`config.mk`:
```
export PLATFORM = asap7
export DESIGN_NAME = hamming_tx
export DESIGN_NICKNAME = d
export VERILOG_FILES = /design/src/rtl/hamming_tx.sv
export SDC_FILE = /design/constraint.sdc
export NUM_CORES = 1
export LEC_CHECK = 0
export ABC_AREA = 1
export BUFFER_PORTS_ARGS = -buffer_cell BUFx2_ASAP7_75t_R
export CAP_MARGIN = 20
export CORE_UTILIZATION = 60
export CORNER = BC
export CTS_CLUSTER_SIZE = 30
export DETAILED_ROUTE_END_ITERATION = 12
export GPL_ROUTABILITY_DRIVEN = 0
export GPL_TIMING_DRIVEN = 0
export PLACE_DENSITY_LB_ADDON = 0.05
export SLEW_MARGIN = 20
export SYNTH_ARGS = -nofsm -noshare
export SYNTH_HDL_FRONTEND = slang
export SYNTH_SLANG_ARGS = --single-unit
```
`constraint.sdc`:
```
# times in ps, capacitances in fF
create_clock -name clk -period 250 [get_ports clk]
set_input_delay 12.5 -clock clk [delete_from_list [all_inputs] [get_ports clk]]
set_output_delay 12.5 -clock clk [all_outputs]
set_load 5 [all_outputs]
```
`src/rtl/hamming_tx.sv`:
```
// hamming_tx: Hamming(7,4) encoder and bit-serial transmitter; define HAMMING_TX_ERR_INJECT_EN for inj_en/inj_pos error injection
module hamming_tx #(
  parameter int LSB_FIRST = 1,
  parameter int IDLE_GAP = 0
) (
  input  logic       clk,
  input  logic       rst_n,
  input  logic [3:0] d_in,
  input  logic       in_valid,
`ifdef HAMMING_TX_ERR_INJECT_EN
  input  logic       inj_en,
  input  logic [2:0] inj_pos,
`endif
  output logic       in_ready,
  output logic       tx_bit,
  output logic       tx_valid,
  output logic       tx_start,
  output logic       tx_done,
  output logic [6:0] code_out,
  output logic       busy
);
  typedef enum logic [1:0] {IDLE, SHIFT, GAP} state_t;
  state_t state, nxt;
  logic [2:0] cnt;
  logic [3:0] gcnt;
  logic [6:0] sr, cw, load, flip;
  logic acc, last;
  assign last = state == SHIFT && cnt == 3'd6;
  assign acc = in_valid && in_ready;
`ifdef HAMMING_TX_ERR_INJECT_EN
  assign flip = inj_en && inj_pos != 3'd0 ? 7'd1 << (inj_pos - 3'd1) : 7'd0;
`else
  assign flip = 7'd0;
`endif
  assign cw = {d_in[3:1], ^d_in[3:1], d_in[0], d_in[3] ^ d_in[2] ^ d_in[0], d_in[3] ^ d_in[1] ^ d_in[0]} ^ flip;
  // shift register is preloaded in transmit order so tx_bit is always sr[0]
  assign load = LSB_FIRST != 0 ? cw : {cw[0], cw[1], cw[2], cw[3], cw[4], cw[5], cw[6]};
  assign tx_bit = sr[0];
  always_ff @(posedge clk or negedge rst_n)
    if (!rst_n) state <= IDLE;
    else state <= nxt;
  always_comb
    nxt = state == IDLE ? (acc ? SHIFT : IDLE)
        : state == SHIFT ? (!last || acc ? SHIFT : IDLE_GAP > 0 ? GAP : IDLE)
        : state == GAP ? (gcnt == 4'(IDLE_GAP - 1) ? IDLE : GAP)
        : IDLE;
  always_comb begin
    in_ready = state == IDLE || (IDLE_GAP == 0 && last);
    tx_valid = state == SHIFT;
    tx_start = state == SHIFT && cnt == 3'd0;
    tx_done = last;
    busy = state != IDLE;
  end
  always_ff @(posedge clk or negedge rst_n)
    if (!rst_n) begin
      cnt <= 3'd0;
      gcnt <= 4'd0;
      sr <= 7'd0;
      code_out <= 7'd0;
    end else begin
      cnt <= acc || last ? 3'd0 : state == SHIFT ? cnt + 3'd1 : cnt;
      gcnt <= state == GAP ? gcnt + 4'd1 : 4'd0;
      sr <= acc ? load : sr >> 1;
      if (acc) code_out <= cw;
    end
endmodule

```
==> results of run 1 <==
[cell usage after synthesis, types with 2 or more instances]
| master | n | area, um2 |
|---|---|---|
| INVx1 | 16 | 0.700 |
| DFFASRHQNx1 | 23 | 8.72 |
| AND2x2 | 5 | 0.437 |
| INVx2 | 3 | 0.175 |
| AND3x1 | 4 | 0.350 |
| AO21x1 | 8 | 0.700 |
| XOR2x2 | 5 | 0.802 |
| NOR2x1 | 6 | 0.525 |
| OA21x2 | 2 | 0.204 |
| NAND2x2 | 7 | 1.02 |
| NAND2x1 | 7 | 0.612 |
| AOI21x1 | 4 | 0.467 |
| OAI21x1 | 13 | 1.52 |
[worst paths after layout]
check / startpoint / to / slack [ps] / depth (start not counted)
setup reg to reg: cnt[0]$_DFFE_PN0P_ / code_out[0]$_DFFE_PN0P_ / 61 / 6
max in group asynchronous: rst_n / code_out[2]$_DFFE_PN0P_ / 227 / 3
hold reg to reg: sr[3]$_DFF_PN0_ / sr[2]$_DFF_PN0_ / 40 / 2
min in group asynchronous: rst_n / cnt[0]$_DFFE_PN0P_ / 4 / 3
hold / removal: in_valid / state[0]$_DFF_PN0_ / 2 / 2
setup / recovery: cnt[0]$_DFFE_PN0P_ / in_ready / 55 / 3
[per-layer routing]
metal | GRT usage, % | vias up
M4 | 2.55 | 16
M3 | 13.0 | 64
M2 | 13.5 | 583
M1 | - | 421
M7 | 0 | -
M5 | 2.61 | 0
M6 | 0 | 0
[final cells by class]
class	instances	area (um2)	share of cell area, %
buffer	3	0.452	2.08
clock buffer	4	0.452	2.08
inverter	20	0.948	4.35
multi-input combinational	65	7.33	33.7
sequential	23	8.72	40.1
tap	38	1.11	5.09
tie	23	1.01	4.62
timing repair buffer	24	1.75	8.04
[per-stage QoR]
stage | total power, mW | utilization (%)
global route | 0.661 | 79.4
CTS | 0.645 | 79.4
detailed placement | 0.559 | 76.1
floorplan | 0.500 | -
finish | 0.641 | 79.4
global placement | 0.554 | 76.1
[state kept, by name, indices dropped and copies added (netlist names)]
signal    count
sr            7
gcnt          4
code_out      7
cnt           3
state         2
[where the power goes]
part / total [mW] / internal [mW] / leakage [nW] / switching [mW]
clock network: 0.0863 / 0.0435 / 0.359 / 0.0427
logic: 0.345 / 0.136 / 7.59 / 0.209
registers: 0.209 / 0.182 / 2.50 / 0.0271
[cell families (layout without fill, tap and decap cells)]
| kind of cell | Yosys count | in the layout |
|---|---|---|
| AO/OA/AOI/OAI | 27 | 27 |
| XOR/XNOR | 6 | 6 |
| buffers and inverters | 23 | 51 |
| flip-flops | 23 | 23 |
| other | 1 | 23 |
| AND/OR/NAND/NOR | 32 | 32 |
==> results.md, run 1 <==
GRT:
- The aggregate global routing overflow is 0.
- Entering global routing, the biggest net connects 24 pins.
- Global routing used 6.42% of the available tracks across all layers.
- The via count of the first global-routing pass is 1,042.
- The first-pass GRT wire length is 432 um.

Yosys:
- The sequential-to-total area share from yosys stat is 49.8%.
- For this run, the number of Yosys warnings is 1.
- Summing the areas of all and, or, nand and nor instances in the mapped netlist gives 19.9% of the synthesized area.
- The number of library cell types mapped by synthesis is 22.
- After technology mapping, the gate count stands at 112.
- After synthesis, the largest family of logic cells by area is simple AND/OR/NAND/NOR gates.
- The synthesized netlist devotes 5.50% of its cell area to XOR and XNOR gates.
- The proportion of synthesized flip-flops having asynchronous set or reset is 100%.
- The most used flip-flop cell after synthesis is DFFASRHQNx1.
- The synthesized netlist occupies a cell area of 17.5 um2.
- The fraction of the mapped netlist area in compound gates is 16.5%.
- The synthesized flop and latch total is 23.
- The per-instance average area after synthesis is 0.156 um2.
- The synthesized netlist devotes 0% of its cell area to adder and majority cells.

Timing:
- In the finished design, the share of the clock period the worst path needs comes to 77.9%.
- Setup repair after global routing left no endpoint under its margin.
- Subtracting the final worst setup slack from the clock period gives 195 ps.
- Across the routed clock network, the largest skew measured is 3.48 ps.
- The hold violation count in the final report is 0.
- The final-layout setup total negative slack is 0 ps.
- Measured against its own limit, the worst slew margin works out to 77.1%.
- The worst hold-check slack is 2.18 ps.
- The number of max-slew violations in the final report is 0.
- The achievable clock frequency is 5140 MHz.
- The number of setup violations in the final report is 0.
- Setup slack closes at 55.3 ps.
- The actual transition at the worst max-transition pin is 73.2 ps.

Worst setup path:
- For this design, the slowest cell found on the critical path is DFFASRHQNx1.
- The worst setup path is launched from a register.
- Together, buffers and inverters on the worst path number 1.
- The critical path is of the reg -> out type.
- The signal on the critical path passes through NAND3x2 -> AOI21x1 -> BUFx2.
- The arrival time of the worst setup path is 182 ps.
- Of all nets on the critical path, the largest fanout is 9.
- At the worst endpoint, the required time is 238 ps.
- Among cell families on the critical path, the largest total delay comes from flip-flops.
- The peak per-stage delay on the critical path is 63 ps.
- The kind of capture point of the worst setup path is an output port.

Finish:
- The library cell used most frequently in the layout, excluding fill and tap cells, is BUFx2.
- The number of antenna repair diodes is 0.
- The final cell count without fillers is 200.
- The library cells used most frequently in the layout, excluding fill and tap cells, are BUFx2, DFFASRHQNx1, TIEHIx1.
- The number of filler cells placed in the layout is 128.
- After the last flow step, the layout net total stands at 170.
- Relative to the synthesized area, the layout overhead comes to 24.4%.
- The share of final-layout standard cells stronger than drive strength 1 is 35.2%.
- The finished cells cover 21.8 um2.

Clock network:
- The clock slew at the register clock pins of the worst setup and hold paths is 29 ps.
- In this run the number of H-tree levels came out at 1.
- The number of buffers inserted during clock tree synthesis is 3.
- The number of clock sinks is 23.
- The post-CTS setup repair buffer count is 0.
- The TritonCTS clock tree is built.
- Gates resized during post-CTS repair numbered 0.
- The clock passes through at most 2 buffers.
- For the worst-skew pair, the clock arrives at the later sink with an insertion delay of 36 ps.
- The cell sitting at the root of the clock tree is a BUFx2.
- Hold repair after CTS inserted 6 buffers.

Route:
- The first TritonRoute pass finished after 2 iterations.
- The detailed router's first-iteration violation count is 22.
- The routed design uses 26 um of M4 wire.
- The count of nets left with antenna violations once routing finished came out at 0.
- The mean number of vias per cell is 5.42.
- Routed signal wires occupy layers up through M5.
- Wire segments on M3 add up to 131 um in the final route.
- The total number of vias is 1,084.
- Dividing the detail-routed wire length by the instance count gives 1.29 um.
- For this block, wires on M2 add up to 85 um.
- The total DRC errors in the routed layout is 0.
- The wire length after detailed routing is 258 um.

Place:
- The HPWL reported at the end of detailed placement is 201 um.
- The total placed instance area is 20.9 um2.
- The number of placed instances with taps included is 190.
- The count of buffers added on input and output ports is 18.
- Before CTS, the worst setup slack after placement is 68.7 ps.

Floorplan:
- The area of the core region is 27.4 um2.
- The floorplan step defined a die boundary enclosing 54.8 um2.
- The initialized floorplan defines 19 standard-cell rows.
- The die is 7.40 um tall.
- The number of placed I/O pins is 20.
- The die is 7.40 um wide.
- Once the floorplan was initialized, standard cells occupied 63.8% of the core.

Power:
- The power density normalized to cell area is 29,400 mW/mm2.
- The worst vdd rail ir drop is 15.5 mV.
- In this run the static leakage power is 10.5 nW.

Run status:
- The run finished with clean final reports.

Worst hold path:
- The worst hold path belongs to the class in -> reg.

Flow run:
- The tool flagged a number of max-cap violations equal to 0.
(Power assumes the default switching activity.)
==> inputs of run 2 (changes only) <==
--- a/config.mk
+++ b/config.mk
@@ -8,7 +8,7 @@
 export ABC_AREA = 1
 export BUFFER_PORTS_ARGS = -buffer_cell BUFx2_ASAP7_75t_R
 export CAP_MARGIN = 20
-export CORE_UTILIZATION = 60
+export CORE_UTILIZATION = 56
 export CORNER = BC
 export CTS_CLUSTER_SIZE = 30
 export DETAILED_ROUTE_END_ITERATION = 12
==> constraint.sdc (replaced) <==
# times in ps, capacitances in fF
create_clock -name clk -period 200 [get_ports clk]
set_input_delay 10 -clock clk [delete_from_list [all_inputs] [get_ports clk]]
set_output_delay 10 -clock clk [all_outputs]
set_load 5 [all_outputs]
==> run 2 against run 1 <==
Against the previous run:
- utilization fell by 7.0 points
- sequential power rose by 25%
- wire length rose by 1.2%
- count of clock-buffer cells in the layout did not move
- register-to-register slack got worse by 49 ps
- first-iteration DRC count rose by 9.1%
- critical path depth did not move
- clock skew fell by 0.68 ps
- design area fell by 0.13%
- flip-flop and latch count did not move
- non-clock buffer count rose by 1
- critical path type unchanged
- largest cell class unchanged
- largest power group unchanged
==> results.md, run 2 (synthesis gave the netlist of run 1 again) <==
Worst hold path:
- The path class of the lowest-slack min-delay path is in -> reg (unchanged).
- The origin of the worst min-delay path is d_in[1] (was in_valid).
- The worst hold path depth was 4 (was 2).

Worst setup path:
- The kind of cell adding the most delay to the critical path is flip-flops (unchanged).
- Cells traversed along the worst timing path: NAND3x2 -> AOI21x1 -> BUFx2 (unchanged).
- The maximum net fanout on the critical path is 9 (unchanged).
- The critical-path cell with the highest stage delay is DFFASRHQNx1 (unchanged).
- The kind of capture point of the worst setup path is an output port (unchanged).
- The register-to-register path setup slack is 12 ps (was 61 ps).
- The critical path startpoint category is a register (unchanged).
- The first element of the critical path is cnt[0]$_DFFE_PN0P_ (unchanged).
- The arrival time of the worst setup path is 182 ps (about the same).
- The buffer and inverter count on the worst path is 1 (unchanged).
- The logic depth of the worst path, buffers included is 3 (unchanged).
- The type of the worst setup path is reg -> out (unchanged).
- The critical path required time came to 190 ps (was 238 ps).
- The peak per-stage delay on the critical path is 62 ps (was 63 ps).
- The worst flop-to-flop path startpoint is cnt[0]$_DFFE_PN0P_ (unchanged).
- The number of cells on the worst reg-to-reg path came to 6 (unchanged).

Finish:
- The final net count is 171 (was 170).
- Commonest cells after routing, fill and taps aside: BUFx2, DFFASRHQNx1, TIEHIx1 (unchanged).
- The final cell count without fillers is 203 (was 200).
- The most frequent standard cell in the layout excluding fill and tap cells is BUFx2 (unchanged).
- The area growth from synthesis to layout is 24.3% (was 24.4%).
- The share of final-layout standard cells stronger than drive strength 1 is 35.6% (was 35.2%).
- The register area came to 8.72 um2 (unchanged).
- Top Registers: code_out x7, sr x7, gcnt x4 (unchanged).
- The number of filler cells placed in the layout was 151 (was 128).
- The multi-input gate area in the final layout is 7.33 um2 (unchanged).
- The final instance area is 21.7 um2 (was 21.8 um2).
- The number of antenna repair diodes came to 0 (unchanged).

Route:
- The average wire per cell in the routed design is 1.29 um (about the same).
- The total DRC errors in the routed layout is 0 (unchanged).
- The number of optimization iterations in the first detailed-route pass was 2 (unchanged).
- The total number of vias is 1,078 (was 1,084).
- The detailed router's first-iteration violation count is 24 (was 22).
- The wire length after detailed routing is 261 um (was 258 um).
- The final antenna-violating net count is 0 (unchanged).
- The mean number of vias per cell was 5.31 (was 5.42).

Timing:
- The final critical-path share of the clock period is 95.8%.
- The number of max-slew violations in the final report was 0 (unchanged).
- The worst hold-check slack is 0.900 ps (was 2.18 ps).
- The achievable clock frequency is 5220 MHz.
- The setup skew after layout was 2.80 ps (was 3.48 ps).
- The actual transition at the worst max-transition pin is 78.3 ps (was 73.2 ps).
- The final-layout setup total negative slack is 0 ps (unchanged).
- The number of setup violations in the final report is 0 (unchanged).
- The smallest clock period supported by the final layout is computed as 192 ps.
- Unrepaired setup endpoints after global routing: no (unchanged).
- The headroom to the max-slew limit is 75.5% (was 77.1%).
- The hold violation count in the final report came to 0 (unchanged).

Place:
- The total placed instance area is 20.9 um2 (about the same).
- The port buffer count came to 18 (unchanged).
- The number of placed instances with taps included is 192 (was 190).
- The HPWL reported at the end of detailed placement is 197 um (was 201 um).

GRT:
- The overall fraction of global-route tracks in use is 5.97% (was 6.42%).
- The aggregate global routing overflow is 0 (unchanged).
- The first-pass GRT wire length is 452 um (was 432 um).
- The largest net degree at the start of global routing is 24 (unchanged).
- The via count of the first global-routing pass is 1,100 (was 1,042).

Floorplan:
- The number of placed I/O pins came to 20 (unchanged).
- The height of the die is 7.59 um (was 7.40 um).
- The count of standard-cell rows is 20 (was 19).
- The area of the die is 57.6 um2 (was 54.8 um2).
- The area of the core region is 30.0 um2 (was 27.4 um2).
- The floorplan die width is 7.59 um (was 7.40 um).
- The starting density of the core was 58.3% (was 63.8%).

Clock network:
- The clock network latency to the later pin of the worst-skew pair is 36 ps (about the same).
- The number of buffers inserted during clock tree synthesis is 3 (unchanged).
- The post-cts hold buffer count is 7 (was 6).
- The root buffer selected by CTS is BUFx2 (unchanged).
- The H-tree depth came to 1 (unchanged).
- The count of cells resized by post-cts repair is 0 (unchanged).
- The clock slew at the register clock pins of the worst setup and hold paths is 28 ps (was 29 ps).
- The number of clock sinks was 23 (unchanged).
- The clock tree buffer depth is 2 (unchanged).
- The TritonCTS clock tree is built (unchanged).
- The post-CTS setup repair buffer count is 0 (unchanged).

Power:
- The power density normalized to cell area is 35,600 mW/mm2 (was 29,400 mW/mm2).
- The static leakage is 10.3 nW (was 10.5 nW).
- The overall power consumption was 773 uW (was 641 uW).
- The worst vdd rail ir drop was 18.7 mV (was 15.5 mV).

Run status:
- Status: finished, final reports clean (unchanged).

Flow run:
- The number of maximum-capacitance violations is 0 (unchanged).
run 2: cell types whose count changed in the layout (fill, tap and decap cells not counted), sizes merged:
cell and delta:
BUF +1
run 2: worst register-to-register path, delay by kind of cell, from the launching register on:
| kind | cells | stage delay, ps |
|---|---|---|
| DFF | 1 | 62 |
| and+or+nand+nor | 3 | 61 |
| AOI/OAI and AO/OA | 2 | 32 |
| buffers and inverters | 1 | 20 |
run 2: final cells by class:
| cell class | count | share of cell area [%] |
|---|---|---|
| Timing Repair Buffer | 25 | 8.38 |
| Sequential cell | 23 | 40.1 |
| Tap cell | 40 | 5.37 |
| Inverter | 20 | 4.36 |
| Clock buffer | 4 | 1.34 |
| Tie cell | 23 | 4.63 |
| Buffer | 3 | 2.08 |
| Multi-Input combinational cell | 65 | 33.7 |
run 2: where the power goes:
group / switching (mW) / leakage (nW) / internal [mW]
sequential: 0.0333 / 2.50 / 0.227
clock: 0.0523 / 0.174 / 0.0269
combinational: 0.263 / 7.63 / 0.171
run 2: path summary, 6_finish.rpt:
kind,endpoint
setup / recovery,in_ready
hold / removal,code_out[4]$_DFFE_PN0P_
setup reg to reg,code_out[0]$_DFFE_PN0P_
hold reg to reg,sr[5]$_DFF_PN0_
max in group asynchronous,cnt[2]$_DFFE_PN0P_
min in group asynchronous,cnt[1]$_DFFE_PN0P_
run 2: routing by layer:
layer / vias to the layer above / GRT usage (%) / routed length [um]
M1: 422 / - / -
M2: 586 / 12.5 / 98
M3: 52 / 12.4 / 129
M4: 18 / 1.78 / 19
M5: 0 / 2.69 / 13
M6: 0 / 0 / 0
M7: - / 0 / 0
run 2: through the flow:
step,util [%],worst slack [ps]
finish,72.4,8.37
global route,72.4,0.951
CTS,72.4,8.35
detailed placement,69.7,19.3
global placement,69.7,20.2
floorplan,-,16.7
